## src/rtl/multicycle_ctrl.sv

```systemverilog
`default_nettype none
// ============================================================================
// Module      : multicycle_ctrl
// Description : Control unit for a small multicycle CPU.
//               - Single-cycle instructions are decoded combinationally in
//                 FETCH and the FSM stays in FETCH.
//               - ld/st move to MEM and wait for mem_ack. ld then takes one
//                 WB cycle that writes memory data to the register file.
//               - An undefined opcode pulses illegal for one cycle and is
//                 executed as a NOP.
// Ports       : clk          rising-edge clock
//               reset        asynchronous, active-low reset
//               opcode       instruction opcode (OPCODE_W bits)
//               instr_valid  an instruction is present this cycle
//               mem_ack      data-memory acknowledge
//               alu_op, alu_src, b_src, ext_sel, wb_src[2:0], reg_write,
//               nz_update, pc_src, br_src, br_cond[1:0], pc_enable        -
//                            datapath controls
//               mem_req, mem_we, mem_sel  data-memory controls
//               busy         multicycle operation in progress
//               illegal      one-cycle pulse on an undefined opcode
//               mem_err      sticky memory-timeout flag
// Config      : `define MULTICYCLE_CTRL_TIMEOUT_EN adds a wait counter and an
//               ERR state. A MEM access that waits TIMEOUT_CYCLES cycles
//               without mem_ack then stops in ERR until reset. When the macro
//               is not defined, MEM waits without limit and mem_err is
//               tied to 0.
// Revision    : 1.0 - initial release
// ============================================================================
module multicycle_ctrl #(
  parameter int OPCODE_W       = 5,
  parameter int TIMEOUT_CYCLES = 16
) (
  input  logic                clk,
  input  logic                reset,
  input  logic [OPCODE_W-1:0] opcode,
  input  logic                instr_valid,
  input  logic                mem_ack,
  output logic                alu_op,
  output logic                alu_src,
  output logic                b_src,
  output logic                ext_sel,
  output logic [2:0]          wb_src,
  output logic                reg_write,
  output logic                nz_update,
  output logic                pc_src,
  output logic                br_src,
  output logic [1:0]          br_cond,
  output logic                pc_enable,
  output logic                mem_req,
  output logic                mem_we,
  output logic                mem_sel,
  output logic                busy,
  output logic                illegal,
  output logic                mem_err
);

  // --------------------------------------------------------------------------
  // State encoding
  // --------------------------------------------------------------------------
  localparam logic [2:0] C_ST_IDLE  = 3'd0;
  localparam logic [2:0] C_ST_FETCH = 3'd1;
  localparam logic [2:0] C_ST_MEM   = 3'd2;
  localparam logic [2:0] C_ST_WB    = 3'd3;
  localparam logic [2:0] C_ST_ERR   = 3'd4;

  // --------------------------------------------------------------------------
  // Opcodes (low five bits; any higher opcode bit set makes it illegal)
  // --------------------------------------------------------------------------
  localparam logic [4:0] C_OP_MV   = 5'b00000;
  localparam logic [4:0] C_OP_ADD  = 5'b00001;
  localparam logic [4:0] C_OP_SUB  = 5'b00010;
  localparam logic [4:0] C_OP_CMP  = 5'b00011;
  localparam logic [4:0] C_OP_LD   = 5'b00100;
  localparam logic [4:0] C_OP_ST   = 5'b00101;
  localparam logic [4:0] C_OP_JR   = 5'b01000;
  localparam logic [4:0] C_OP_JZR  = 5'b01001;
  localparam logic [4:0] C_OP_JNR  = 5'b01010;
  localparam logic [4:0] C_OP_MVI  = 5'b10000;
  localparam logic [4:0] C_OP_ADDI = 5'b10001;
  localparam logic [4:0] C_OP_SUBI = 5'b10010;
  localparam logic [4:0] C_OP_CMPI = 5'b10011;
  localparam logic [4:0] C_OP_MVHI = 5'b10110;
  localparam logic [4:0] C_OP_J    = 5'b11000;
  localparam logic [4:0] C_OP_JZ   = 5'b11001;
  localparam logic [4:0] C_OP_JN   = 5'b11010;

  // Write-back source selects
  localparam logic [2:0] C_WB_MEM  = 3'b000;
  localparam logic [2:0] C_WB_ALU  = 3'b001;
  localparam logic [2:0] C_WB_RY   = 3'b011;
  localparam logic [2:0] C_WB_IMM8 = 3'b100;
  localparam logic [2:0] C_WB_HI   = 3'b101;

  // Branch conditions
  localparam logic [1:0] C_BR_ALWAYS = 2'b00;
  localparam logic [1:0] C_BR_Z      = 2'b01;
  localparam logic [1:0] C_BR_N      = 2'b10;

  // --------------------------------------------------------------------------
  // Registers and wires
  // --------------------------------------------------------------------------
  logic [2:0] r_state;
  logic [2:0] w_state_nxt;
  logic [4:0] r_op;          // ld/st opcode held for the whole access
  logic [4:0] w_op_lo;
  logic       w_hi_nz;       // any opcode bit above bit 4 is set
  logic       w_mem_start;   // FETCH -> MEM transition this cycle
  logic       w_timeout;

  // Decoder outputs, used only in FETCH
  logic       w_d_legal;
  logic       w_d_is_mem;
  logic       w_d_alu_op;
  logic       w_d_alu_src;
  logic       w_d_b_src;
  logic       w_d_ext_sel;
  logic [2:0] w_d_wb_src;
  logic       w_d_reg_write;
  logic       w_d_nz_update;
  logic       w_d_pc_src;
  logic       w_d_br_src;
  logic [1:0] w_d_br_cond;
  logic       w_d_pc_enable;

  assign w_op_lo     = opcode[4:0];
  assign w_mem_start = (r_state == C_ST_FETCH) && (w_state_nxt == C_ST_MEM);

  generate
    if (OPCODE_W > 5) begin : g_hi_bits
      assign w_hi_nz = |opcode[OPCODE_W-1:5];
    end else begin : g_no_hi_bits
      assign w_hi_nz = 1'b0;
    end
  endgenerate

  // --------------------------------------------------------------------------
  // Memory wait counter and sticky error flag
  // --------------------------------------------------------------------------
`ifdef MULTICYCLE_CTRL_TIMEOUT_EN
  localparam int               CNT_W          = $clog2(TIMEOUT_CYCLES + 1);
  localparam logic [CNT_W-1:0] C_TIMEOUT      = CNT_W'(TIMEOUT_CYCLES);
  localparam logic [CNT_W-1:0] C_TIMEOUT_LAST = CNT_W'(TIMEOUT_CYCLES - 1);

  logic [CNT_W-1:0] r_wait_cnt;
  logic             r_mem_err;

  // The cycle that brings the counter to TIMEOUT_CYCLES is the last MEM
  // cycle. An access without ack therefore spends exactly TIMEOUT_CYCLES
  // cycles in MEM.
  assign w_timeout = (r_state == C_ST_MEM) && !mem_ack &&
                     (r_wait_cnt == C_TIMEOUT_LAST);

  always_ff @(posedge clk or negedge reset) begin
    if (!reset) begin
      r_wait_cnt <= '0;
      r_mem_err  <= 1'b0;
    end else begin
      if (w_mem_start) begin
        r_wait_cnt <= '0;
      end else if ((r_state == C_ST_MEM) && !mem_ack &&
                   (r_wait_cnt != C_TIMEOUT)) begin
        r_wait_cnt <= r_wait_cnt + 1'b1;
      end
      if (w_timeout) begin
        r_mem_err <= 1'b1;
      end
    end
  end

  assign mem_err = r_mem_err;
`else
  // TIMEOUT_CYCLES has no effect when the timeout feature is left out.
  logic w_unused_cfg;
  assign w_unused_cfg = (TIMEOUT_CYCLES != 0);
  assign w_timeout    = 1'b0;
  assign mem_err      = 1'b0;
`endif

  // --------------------------------------------------------------------------
  // Instruction decoder
  // --------------------------------------------------------------------------
  always_comb begin
    w_d_legal     = 1'b1;
    w_d_is_mem    = 1'b0;
    w_d_alu_op    = 1'b0;
    w_d_alu_src   = 1'b0;
    w_d_b_src     = 1'b0;
    w_d_ext_sel   = 1'b0;
    w_d_wb_src    = C_WB_ALU;
    w_d_reg_write = 1'b0;
    w_d_nz_update = 1'b0;
    w_d_pc_src    = 1'b1;
    w_d_br_src    = 1'b0;
    w_d_br_cond   = C_BR_ALWAYS;
    w_d_pc_enable = 1'b0;
    case (w_op_lo)
      C_OP_MV: begin
        w_d_reg_write = 1'b1;
        w_d_wb_src    = C_WB_RY;
      end
      C_OP_ADD: begin
        w_d_reg_write = 1'b1;
      end
      C_OP_SUB: begin
        w_d_reg_write = 1'b1;
        w_d_alu_op    = 1'b1;
      end
      C_OP_CMP: begin
        w_d_nz_update = 1'b1;
        w_d_alu_op    = 1'b1;
      end
      C_OP_MVI: begin
        w_d_reg_write = 1'b1;
        w_d_wb_src    = C_WB_IMM8;
      end
      C_OP_ADDI: begin
        w_d_reg_write = 1'b1;
        w_d_nz_update = 1'b1;
        w_d_alu_src   = 1'b1;
        w_d_b_src     = 1'b1;
      end
      C_OP_SUBI: begin
        w_d_reg_write = 1'b1;
        w_d_nz_update = 1'b1;
        w_d_alu_op    = 1'b1;
        w_d_alu_src   = 1'b1;
        w_d_b_src     = 1'b1;
      end
      C_OP_CMPI: begin
        w_d_nz_update = 1'b1;
        w_d_alu_op    = 1'b1;
        w_d_alu_src   = 1'b1;
        w_d_b_src     = 1'b1;
      end
      C_OP_MVHI: begin
        w_d_reg_write = 1'b1;
        w_d_wb_src    = C_WB_HI;
      end
      C_OP_JR, C_OP_JZR, C_OP_JNR, C_OP_J, C_OP_JZ, C_OP_JN: begin
        w_d_pc_src    = 1'b0;
        w_d_pc_enable = 1'b1;
        w_d_ext_sel   = 1'b1;
        // Bit 4 separates immediate targets from register targets.
        w_d_br_src    = w_op_lo[4];
        // The low two bits select always / Z / N in both jump groups.
        w_d_br_cond   = w_op_lo[1:0];
      end
      C_OP_LD, C_OP_ST: begin
        w_d_is_mem = 1'b1;
      end
      default: begin
        w_d_legal = 1'b0;
      end
    endcase
    if (w_hi_nz) begin
      w_d_legal = 1'b0;
    end
  end

  // --------------------------------------------------------------------------
  // FSM next state and outputs
  // --------------------------------------------------------------------------
  always_comb begin
    w_state_nxt = r_state;
    alu_op      = 1'b0;
    alu_src     = 1'b0;
    b_src       = 1'b0;
    ext_sel     = 1'b0;
    wb_src      = C_WB_MEM;
    reg_write   = 1'b0;
    nz_update   = 1'b0;
    pc_src      = 1'b1;
    br_src      = 1'b0;
    br_cond     = C_BR_ALWAYS;
    pc_enable   = 1'b0;
    mem_req     = 1'b0;
    mem_we      = 1'b0;
    mem_sel     = 1'b0;
    busy        = 1'b0;
    illegal     = 1'b0;
    case (r_state)
      C_ST_IDLE: begin
        w_state_nxt = C_ST_FETCH;
      end
      C_ST_FETCH: begin
        if (instr_valid) begin
          if (!w_d_legal) begin
            // Executed as a NOP. The defaults already keep every enable low.
            illegal = 1'b1;
          end else if (w_d_is_mem) begin
            w_state_nxt = C_ST_MEM;
          end else begin
            alu_op    = w_d_alu_op;
            alu_src   = w_d_alu_src;
            b_src     = w_d_b_src;
            ext_sel   = w_d_ext_sel;
            wb_src    = w_d_wb_src;
            reg_write = w_d_reg_write;
            nz_update = w_d_nz_update;
            pc_src    = w_d_pc_src;
            br_src    = w_d_br_src;
            br_cond   = w_d_br_cond;
            pc_enable = w_d_pc_enable;
          end
        end
      end
      C_ST_MEM: begin
        mem_req = 1'b1;
        mem_sel = 1'b1;
        busy    = 1'b1;
        mem_we  = (r_op == C_OP_ST);
        if (mem_ack) begin
          w_state_nxt = (r_op == C_OP_LD) ? C_ST_WB : C_ST_FETCH;
        end else if (w_timeout) begin
          w_state_nxt = C_ST_ERR;
        end
      end
      C_ST_WB: begin
        reg_write   = 1'b1;
        wb_src      = C_WB_MEM;
        busy        = 1'b1;
        w_state_nxt = C_ST_FETCH;
      end
`ifdef MULTICYCLE_CTRL_TIMEOUT_EN
      C_ST_ERR: begin
        // Only reset leaves this state.
        busy = 1'b1;
      end
`endif
      default: begin
        w_state_nxt = C_ST_IDLE;
      end
    endcase
  end

  // --------------------------------------------------------------------------
  // State and latched opcode
  // --------------------------------------------------------------------------
  always_ff @(posedge clk or negedge reset) begin
    if (!reset) begin
      r_state <= C_ST_IDLE;
      r_op    <= 5'b00000;
    end else begin
      r_state <= w_state_nxt;
      if (w_mem_start) begin
        r_op <= w_op_lo;
      end
    end
  end

endmodule
`default_nettype wire

```

## config.mk

```make
export PLATFORM = asap7
export DESIGN_NAME = multicycle_ctrl
export DESIGN_NICKNAME = d
export VERILOG_FILES = /design/src/rtl/multicycle_ctrl.sv
export SDC_FILE = /design/constraint.sdc
export NUM_CORES = 1
export LEC_CHECK = 0
export ABC_AREA = 1
export BUFFER_PORTS_ARGS = -buffer_cell BUFx2_ASAP7_75t_R
export CORE_MARGIN = 1
export CORE_UTILIZATION = 35
export CORNER = BC
export DETAILED_ROUTE_END_ITERATION = 8
export GPL_ROUTABILITY_DRIVEN = 0
export PLACE_DENSITY = 0.7
export SYNTH_ARGS = -nofsm -noshare
export SYNTH_HDL_FRONTEND = slang
export SYNTH_SLANG_ARGS = --single-unit
```

## constraint.sdc

```tcl
# times in ps, capacitances in fF
create_clock -name clk -period 420 [get_ports clk]
set_clock_uncertainty 5 [all_clocks]
set_input_delay 42 -clock clk [delete_from_list [all_inputs] [get_ports clk]]
set_output_delay 42 -clock clk [all_outputs]
set_load 0.5 [all_outputs]
```

# ---- Word level (Yosys, flattened, before mapping)
# Index checks and enable logic that the tools add are counted.
dict set report totals {
  out_inout_bits 20
  in_bits 9
  reg_bits 8
}
dict set report op_classes {
  eq_ne 22
  muxes 59
  reduce_logical 12
}
# cell n
set op_table {}
lappend op_table {{$mux W1} 42}
lappend op_table {{$eq A5 B5 Y1 const B} 8}
lappend op_table {{$mux W3} 8}
lappend op_table {{$eq A5 B3 Y1 const B} 4}
lappend op_table {{$pmux W3 S3} 2}
lappend op_table {{$reduce_or A17 Y1} 1}
lappend op_table {{$eq A5 B4 Y1 const B} 3}
lappend op_table {{$mux W2} 6}
lappend op_table {{$eq A5 B2 Y1 const B} 2}
lappend op_table {{$eq A3 B2 Y1 const B} 3}
lappend op_table {{$reduce_or A4 Y1} 2}
lappend op_table {{$reduce_or A7 Y1} 1}
lappend op_table {{$reduce_or A2 Y1} 3}
lappend op_table {{$reduce_or A6 Y1} 1}
lappend op_table {{$eq A5 B1 Y1 const B} 1}
lappend op_table {{$logic_not A5 Y1} 1}
lappend op_table {{$eq A3 B1 Y1 const B} 1}
lappend op_table {{$logic_not A3 Y1} 1}
lappend op_table {{$reduce_or A3 Y1} 1}
lappend op_table {{$pmux W1 S2} 1}
lappend op_table {{$logic_and A1 B1 Y1} 1}

# ---- Longest topological paths before layout
# Gate-level depths: netlist of the first run.
dict set report depth {
  word_depth 9
  mapped_depth 8
  depth_no_buf 7
}

# ---- Worst setup path before layout of the first run
# Ideal clock, no wire load.
dict set report synth_timing {
  path_type {in2out}
  start {input opcode[1]}
  end {output b_src}
  path_stages 7
  n_path_buf 2
  slack_ps 228.3
  arrival_time_ps 144.7
  cell_sequence {BUFx6f -> NAND2x1 -> NAND2x1 -> OAI21x1 -> NOR2x2 -> AOI211x1 -> BUFx2}
}
dict set report synth_between {
  elab_chain_cells 7
}
# element line_no
set synth_rtl {}
lappend synth_rtl {{start, declared} 36} ;# input logic [OPCODE_W-1:0] opcode,
lappend synth_rtl {{$eq A5 B5 Y1 or $eq A5 B3 Y1 (tied branches)} -}
lappend synth_rtl {{$reduce_or A3 Y1 (no line) or $reduce_or A2 Y1 (tied branches)} -}
lappend synth_rtl {{$mux W1 (2 in series)} -}
lappend synth_rtl {{$mux W1 * (3 in series)} -}
lappend synth_rtl {{end, declared} 41} ;# output logic b_src,
# Every way passes the cells marked *; elsewhere a longest branch is shown, timed or not.

# ---- Worst setup path in the final report of the first run
dict set report layout_timing {
  start {register r_state[0]}
  end {output br_cond[1]}
}
dict set report layout_between {
  elab_chain_cells 2
}
# element line_no
set layout_rtl {}
lappend layout_rtl {{start, declared} 103} ;# logic [2:0] r_state;
lappend layout_rtl {{start signal, assigned} 345} ;# r_state <= w_state_nxt;
lappend layout_rtl {{$eq A3 B1 Y1} 282} ;# case (r_state)
lappend layout_rtl {{$mux W2} 282}
lappend layout_rtl {{end, declared} 48} ;# output logic [1:0] br_cond,
# No other way between the ends.

==> results_dict.tcl, run 1 <==
set metrics [dict create \
    cts-hold-fix-buffers 0 \
    yosys_register_bits 7 \
    die-area_um2 53.6 \
    final_routed_drc_violation_total 0 \
    timing.critical_path.from_type "flop" \
    worst-endpoint-required_ps 373 \
    syn_to_final_growth_pct 32.4 \
    height_of_the_die_um 7.32 \
    crit_family "simple AND/OR/NAND/NOR gates" \
    cells_after_dpl 148 \
    run_status "complete, no violations" \
    synth.yosys.seq_area_share 0.268 \
    netlist_top_cells_count "INVx1_ASAP7_75t_R, NAND2x1_ASAP7_75t_R, NOR2x1_ASAP7_75t_R" \
    die_w_um 7.32 \
    postPlaceCellArea_um2 12.7 \
    detailroute.via_count 721 \
    antenna_cells 0 \
    synthTopCellsByArea "DFFASRHQNx1_ASAP7_75t_R, AOI211x1_ASAP7_75t_R, NAND2x1_ASAP7_75t_R, NOR2x1_ASAP7_75t_R, INVx1_ASAP7_75t_R" \
    synthArstFlopShare 1.00 \
    dp_hpwl_um 154 \
    max-slew-margin-rel 0.890 \
    max_freq_mhz 4420 \
    criticalPathCategory "flop to output pin" \
    route.layer.m2.wl_um 56 \
    grt_pass1_wl_um 303 \
    max_stage_delay_ps 50 \
    port_buffers 27 \
    root_buffer "BUFx2_ASAP7_75t_R" \
    final_area_um2 13.1 \
    pin_count_of_the_biggest_net_entering_global_routing 8 \
    detailroute.wirelength.m4_um 16 \
    maxSlewViolCount 0 \
    numCtsBuffers 3 \
    share_of_layout_cells_above_drive_strength_1 0.447 \
    dr.pass1.iters 3 \
    post_cts.repair.setup_buffers 0 \
    floorplan.rows 19 \
    num-nets-final 124 \
    reg_to_reg_start "r_state[1]" \
    antenna_violating_nets_post_route 0 \
    leakage_nw 6.95 \
    vias_per_cell 4.74 \
    ir_drop_v 0.00303 \
    hold_crit_path_type "primary input to async pin" \
    standard_cell_with_the_maximum_stage_delay_on_the_critical_path "DFFASRHQNx1_ASAP7_75t_R" \
    cts_tree "built" \
    max-cap-violations 0 \
    layout_setup_ws_ps 194 \
    cp.arrival_ps 179 \
    routed-wl-m3_um 81 \
    critical_path.max_fanout 6 \
    pre_cts_slack_ps 206 \
    power_density_mw_per_mm2 5680 \
    worstPathBufferInverterCount 3 \
    fin_worst_hold_slack_ps 3.46 \
    startpoint "r_state[0]" \
    insertion_delay_ps 28 \
    routed_wire_length_per_instance_um 1.14 \
    ys_warn_count 1 \
    post-route-util 0.483 \
    synthesis.area_per_instance_um2 0.119 \
    min_period_over_period 0.539 \
    post_synth_top_area_cell "DFFASRHQNx1_ASAP7_75t_R" \
    syn-cell-area_um2 9.90 \
    yosys.area.top_type_share 0.268 \
    first_global_vias 738 \
    tns_ps 0 \
    ctsResizeCount 0 \
    grt_setup_unrepaired "false" \
    synth_most_common_cell "INVx1_ASAP7_75t_R" \
    post_synth_inst_count 83 \
    floorplan.core_area_um2 27.1 \
    ys.flop_type "DFFASRHQNx1_ASAP7_75t_R" \
    fin_cells 152 \
    ios 29 \
    worstMarginPinSlew_ps 35.2 \
    clock_path_buffers 2 \
    grt_overflow 0 \
    final_hold_viol_count 0 \
    setup_crit_end_kind "output pin" \
    clk_pin_slew_ps 13 \
    initialDrtViolationCount 13 \
    initial_core_util 0.365 \
    synth.lib_cells_used.distinct 25 \
    sequence_of_cells_on_the_critical_path "INVx1 > AND3x4 > INVx2 > NOR2x1 > AND2x2 > BUFx2" \
    cts_htree_levels 1 \
    layout_min_cycle_time_ps 226 \
    clock-sinks 7 \
    power.total_mw 0.0745 \
    totalWireLength_um 173 \
    setup_viol 0 \
    overall_global_routing_usage 0.0451 \
]
==> state kept, by name (all words and copies together) (netlist names) <==
signal and flops:
r_op 5, r_state 2
==> power by group <==
part / leakage (nW) / switching (mW) / internal (mW) / total [mW]
Sequential: 0.770 / 0.000715 / 0.0181 / 0.0188
Clock: 0.359 / 0.0104 / 0.0254 / 0.0358
Combinational: 5.82 / 0.0122 / 0.00766 / 0.0198
==> path summary, 6_finish.rpt <==
path                                   end  slack, ps  depth (start not counted)
worst max-delay path            br_cond[1]        194                          6
worst min-delay path               r_op[2]          3                          1
worst max register to register  r_state[1]        279                          4
worst min register to register     r_op[2]         32                          1
max in group asynchronous       r_state[1]        394                          1
min in group clk                r_state[0]         25                          2
==> metal layers <==
layer / vias up / share of wire / GRT usage
M7: - / 0 / 0
M6: 0 / 0 / 0
M5: 0 / 0.11 / 0.0341
M4: 22 / 0.092 / 0.0162
M3: 42 / 0.47 / 0.0808
M2: 353 / 0.32 / 0.0930
M1: 304 / - / -
==> layout by cell type, fill, tap and decap left out, types with 4 or more instances in the layout <==
cell                      n
BUFx2_ASAP7_75t_R        30
INVx1_ASAP7_75t_R        15
NOR2x1_ASAP7_75t_R        8
NAND2x1_ASAP7_75t_R       8
DFFASRHQNx1_ASAP7_75t_R   7
TIEHIx1_ASAP7_75t_R       7
AND2x2_ASAP7_75t_R        6
NOR2x2_ASAP7_75t_R        4
OAI21x1_ASAP7_75t_R       4
AOI211x1_ASAP7_75t_R      4
==> cells by family after synthesis <==
family	after synthesis	share of synthesized area
other cells	2	0.00884
compound gates	13	0.169
flops	7	0.268
simple gates	37	0.406
buf+inv	24	0.147
==> final cells by class <==
class / count / area [um2]
fillers: 150 / 14.0
multi-input cells: 50 / 5.70
flip-flops and latches: 7 / 2.65
repair buffers: 27 / 1.97
well taps: 38 / 1.11
inverters: 18 / 0.875
clock buffers: 4 / 0.452
tie cells: 8 / 0.350
Note: power is estimated with default switching activity, not from simulation.
==> run 2: changes to the inputs <==
clock period = 210 ps   (was 420 ps; I/O delays follow)
==> run 2 against run 1 <==
Setup slack got worse by 190 ps. Clock power rose by 22%. Core utilization grew 0.27 points. Cell count grew 2.0%. Non-clock buffer count increased by 3. Sequential share of layout area is 0.11 points lower. Global-route usage shrank 0.14 points. Hold slack gained 1.1 ps. Power rose by 64%. Register-to-register slack got worse by 210 ps. Count of clock-buffer cells in the layout unchanged. Critical endpoint is now br_src. Largest power group unchanged.
==> results_dict.tcl, run 2 (same netlist as run 1, synthesis figures left out) <==
set metrics [dict create \
    clock_path_buffers 2 \
    sequence_of_cells_on_the_critical_path "AND3x4 > INVx2 > NOR2x1 > AND2x2 > BUFx2" \
    postPlaceCellArea_um2 12.7 \
    insertion_delay_ps 27 \
    route.layer.m2.wl_um 59 \
    maxSlewViolCount 0 \
    routed-wl-m3_um 75 \
    dr.pass1.iters 1 \
    num-nets-final 127 \
    rr_worst_depth 4 \
    ir_drop_v 0.00313 \
    cts_tree "built" \
    layout_min_cycle_time_ps 202 \
    max-cap-violations 0 \
    run_status "complete, no violations" \
    standard_cell_with_the_maximum_stage_delay_on_the_critical_path "DFFASRHQNx1_ASAP7_75t_R" \
    pin_count_of_the_biggest_net_entering_global_routing 8 \
    post-route-util 0.485 \
    detailroute.wirelength.m4_um 16 \
    grt_overflow 0 \
    first_global_vias 783 \
    max_stage_delay_ps 50 \
    vias_per_cell 5.01 \
    initial_core_util 0.365 \
    top_signal_layer_used "M5" \
    numCtsBuffers 3 \
    leakage_nw 6.95 \
    crit_family "simple AND/OR/NAND/NOR gates" \
    floorplan.core_area_um2 27.1 \
    grt_setup_unrepaired "false" \
    largest_register_ffs 5 \
    dp_hpwl_um 153 \
    antenna_violating_nets_post_route 0 \
    height_of_the_die_um 7.32 \
    detailroute.via_count 777 \
    cp.arrival_ps 176 \
    criticalPathCategory "flop to output pin" \
    overall_global_routing_usage 0.0437 \
    ios 29 \
    regMostFlops "r_op" \
    timing.critical_path.from_type "flop" \
    floorplan.rows 19 \
    grt_pass1_wl_um 295 \
    syn_to_final_growth_pct 33.1 \
    share_of_layout_cells_above_drive_strength_1 0.462 \
    die-area_um2 53.6 \
    totalWireLength_um 174 \
    final_routed_drc_violation_total 0 \
    final_area_um2 13.2 \
    path_depth 5 \
    power_density_mw_per_mm2 9270 \
    port_buffers 27 \
    min_path_cells 2 \
    initialDrtViolationCount 0 \
    root_buffer "BUFx2_ASAP7_75t_R" \
    critical_path.max_fanout 6 \
    setup_crit_end_kind "output pin" \
    filler_cell_count 172 \
    worst-endpoint-required_ps 184 \
    die_w_um 7.32 \
    antenna_cells 0 \
    cts_htree_levels 1 \
    final_cell_mix "BUFx2_ASAP7_75t_R, INVx1_ASAP7_75t_R, NOR2x1_ASAP7_75t_R, NAND2x1_ASAP7_75t_R" \
    tns_ps 0 \
    hold_crit_path_type "primary input to flop" \
    routed_wire_length_per_instance_um 1.12 \
    setup_viol 0 \
    min_period_over_period 0.961 \
    clk_pin_slew_ps 11 \
    final_hold_viol_count 0 \
    max_freq_mhz 4960 \
    clock-sinks 7 \
    layout_commonest_cell "BUFx2_ASAP7_75t_R" \
    max-slew-margin-rel 0.893 \
    largestRegisters "r_op (5), r_state (2)" \
    worstPathBufferInverterCount 2 \
    worstMarginPinSlew_ps 34.3 \
]
==> run 2: cell types whose count changed in the layout (fill, tap and decap cells not counted), sizes merged <==
cell / change
BUF: +3
==> run 2: timing repair <==
action,4_1_cts,5_1_grt
hold endpoints to repair,7,0
hold buffers,2,0
setup buffers,0,1
endpoints found under the setup margin,0,3
gates resized for setup,0,0
==> run 2: area by class of cell <==
cell class	count	area [um2]	area share
multi-input combinational	50	5.70	0.433
sequential	7	2.65	0.201
timing repair buffer	30	2.20	0.167
tap	38	1.11	0.0841
inverter	18	0.875	0.0664
tie	8	0.350	0.0265
clock buffer	4	0.292	0.0221
==> run 2: final timing paths <==
| path | start | end | slack (ps) |
|---|---|---|---|
| worst max-delay path | r_state[1] | br_src | 8 |
| worst min-delay path | mem_ack | r_state[0] | 5 |
| worst max register to register | r_state[1] | r_state[1] | 68 |
| worst min register to register | r_op[2] | r_op[2] | 32 |
| max in group asynchronous | reset | r_op[2] | 181 |
| min in group asynchronous | reset | r_op[1] | 7 |
==> run 2: through the flow <==
step	power [mW]	cells	hold slack [ps]	setup slack [ps]
after global routing	0.127	155	3.76	1.93
after global placement	0.0782	148	21.3	36.7
after CTS	0.122	154	4.84	3.91
after floorplan	0.0693	89	-0.903	54.9
after detailed placement	0.0785	148	21.3	34.5
final	0.122	155	4.58	8.27
==> run 2: layer usage <==
metal,track usage,vias up
M4,0.0187,22
M1,-,310
M5,0.0357,0
M2,0.0850,403
M3,0.0783,42
M6,0,0
M7,0,-
==> run 2: worst register-to-register path, stage by stage, from the launching register on <==
cell	delay, ps
DFFASRHQNx1_ASAP7_75t_R	50
INVx1_ASAP7_75t_R	15
NAND2x1_ASAP7_75t_R	12
OR5x1_ASAP7_75t_R	37
OAI21x1_ASAP7_75t_R	11
==> run 2: report_power, final <==
group | total, mW | switching (mW) | internal, mW
Combinational | 0.0407 | 0.0246 | 0.0161
Sequential | 0.0376 | 0.00130 | 0.0363
Clock | 0.0438 | 0.0188 | 0.0251
Total | 0.122 | 0.0447 | 0.0775
==> run 3: changes to the inputs <==
PLACE_DENSITY = 0.69   (was 0.7)
==> run 3 against run 2 <==
Global-route usage about the same. First-iteration DRC count is 4 higher. Via count down 8.8%. Hold slack better by 0.89 ps. Sequential cell count is the same. Setup slack gained 1.8 ps. Non-clock buffer count did not move. Sequential power hardly changed. Critical path type unchanged. Largest power group unchanged. Highest routed layer unchanged.
==> results_dict.tcl, run 3 (same netlist as run 1, synthesis figures left out) <==
set metrics [dict create \
    antenna_violating_nets_post_route 0 \
    cp.arrival_ps 174 \
    leakage_nw 6.95 \
    critical_path.max_fanout 6 \
    ios 29 \
    filler_cell_count 172 \
    antenna_cells 0 \
    overall_global_routing_usage 0.0432 \
    initialDrtViolationCount 4 \
    grt_pass1_wl_um 288 \
    power_density_mw_per_mm2 9220 \
    height_of_the_die_um 7.32 \
    worst-endpoint-required_ps 184 \
    setup_crit_end_kind "output pin" \
    regMostFlops "r_op" \
    ir_drop_v 0.00403 \
    tns_ps 0 \
    detailroute.wirelength.m4_um 12 \
    insertion_delay_ps 27 \
    largest_register_ffs 5 \
    layout_commonest_cell "BUFx2_ASAP7_75t_R" \
    worstMarginPinSlew_ps 34.3 \
    floorplan.core_area_um2 27.1 \
    grt_setup_unrepaired "false" \
    clock_path_buffers 2 \
    setup_viol 0 \
    vias_per_cell 4.57 \
    root_buffer "BUFx2_ASAP7_75t_R" \
    maxSlewViolCount 0 \
    final_hold_viol_count 0 \
    totalWireLength_um 163 \
    top_signal_layer_used "M5" \
    first_global_vias 752 \
    cts_htree_levels 1 \
    port_buffers 27 \
    largestRegisters "r_op (5), r_state (2)" \
    fin_worst_hold_slack_ps 5.48 \
    final_routed_drc_violation_total 0 \
    cts_tree "built" \
    clock-sinks 7 \
    ctsResizeCount 0 \
    standard_cell_with_the_maximum_stage_delay_on_the_critical_path "DFFASRHQNx1_ASAP7_75t_R" \
    run_status "complete, no violations" \
    criticalPathCategory "flop to output pin" \
    floorplan.rows 19 \
    routed-wl-m3_um 70 \
    detailroute.via_count 709 \
    layout_min_cycle_time_ps 200 \
    timing.critical_path.from_type "flop" \
    max-cap-violations 0 \
    initial_core_util 0.365 \
    startpoint "r_state[1]" \
    reg_to_reg_start "r_state[1]" \
    route.layer.m2.wl_um 64 \
    dp_hpwl_um 148 \
    max_freq_mhz 5000 \
    min_period_over_period 0.952 \
    numCtsBuffers 3 \
    clk_pin_slew_ps 11 \
    pin_count_of_the_biggest_net_entering_global_routing 8 \
    final_cell_mix "BUFx2_ASAP7_75t_R, INVx1_ASAP7_75t_R, NOR2x1_ASAP7_75t_R, NAND2x1_ASAP7_75t_R" \
    max_stage_delay_ps 49 \
    hold_crit_path_type "primary input to flop" \
    syn_to_final_growth_pct 33.1 \
    sequence_of_cells_on_the_critical_path "AND3x4 > INVx2 > NOR2x1 > AND2x2 > BUFx2" \
    dr.pass1.iters 2 \
    num-nets-final 127 \
    routed_wire_length_per_instance_um 1.05 \
    die_w_um 7.32 \
    share_of_layout_cells_above_drive_strength_1 0.462 \
    max-slew-margin-rel 0.893 \
    die-area_um2 53.6 \
    grt_overflow 0 \
    worst_hold_startpoint "mem_ack" \
]
==> run 3: power breakdown <==
group          leakage (nW)  internal, mW  switching (mW)
registers             0.770        0.0363         0.00133
logic                  6.01        0.0161          0.0245
clock network         0.174        0.0251          0.0181
==> run 3: final timing paths <==
| kind | cells past startpoint | to | slack (ps) |
|---|---|---|---|
| min reg2reg | 1 | r_op[2] | 33 |
| max | 5 | br_src | 10 |
| max reg2reg | 4 | r_state[1] | 69 |
| min | 2 | r_state[0] | 5 |
| min in group asynchronous | 3 | r_op[4] | 6 |
| max in group asynchronous | 3 | r_state[1] | 181 |
==> run 3: repair_timing <==
item,4_1_cts,5_1_grt
setup endpoints to repair,0,3
setup buffers,0,1
endpoints found under the hold margin,7,0
hold buffers,2,0
==> run 3: metrics by stage <==
stage | cell area (um2) | util | power (mW) | setup slack [ps] | cells
final | 13.2 | 0.485 | 0.121 | 10.1 | 155
after global routing | 13.2 | 0.485 | 0.128 | 3.16 | 155
after CTS | 13.1 | 0.482 | 0.122 | 4.89 | 154
after detailed placement | 12.7 | 0.466 | 0.0785 | 35.4 | 148
after global placement | 12.7 | 0.466 | 0.0781 | 37.7 | 148
after floorplan | 10.2 | - | 0.0693 | 54.9 | 89
==> run 3: per-layer routing <==
metal,track usage,vias up
M5,0.0307,0
M1,-,310
M4,0.0146,20
M6,0,0
M7,0,-
M3,0.0758,40
M2,0.0938,339
==> run 3: worst max-delay path: cells and delay by family (launching register included) <==
kind / cells / cell delay (ps)
buf+inv: 2 / 28
flops: 1 / 49
simple gates: 3 / 68
==> run 3: cell type report <==
cell class | instances | area (um2) | share of cell area
inverters | 18 | 0.875 | 0.0664
well taps | 38 | 1.11 | 0.0841
tie cells | 8 | 0.350 | 0.0265
multi-input cells | 50 | 5.70 | 0.433
repair buffers | 30 | 2.20 | 0.167
clock buffers | 4 | 0.292 | 0.0221
flip-flops and latches | 7 | 2.65 | 0.201
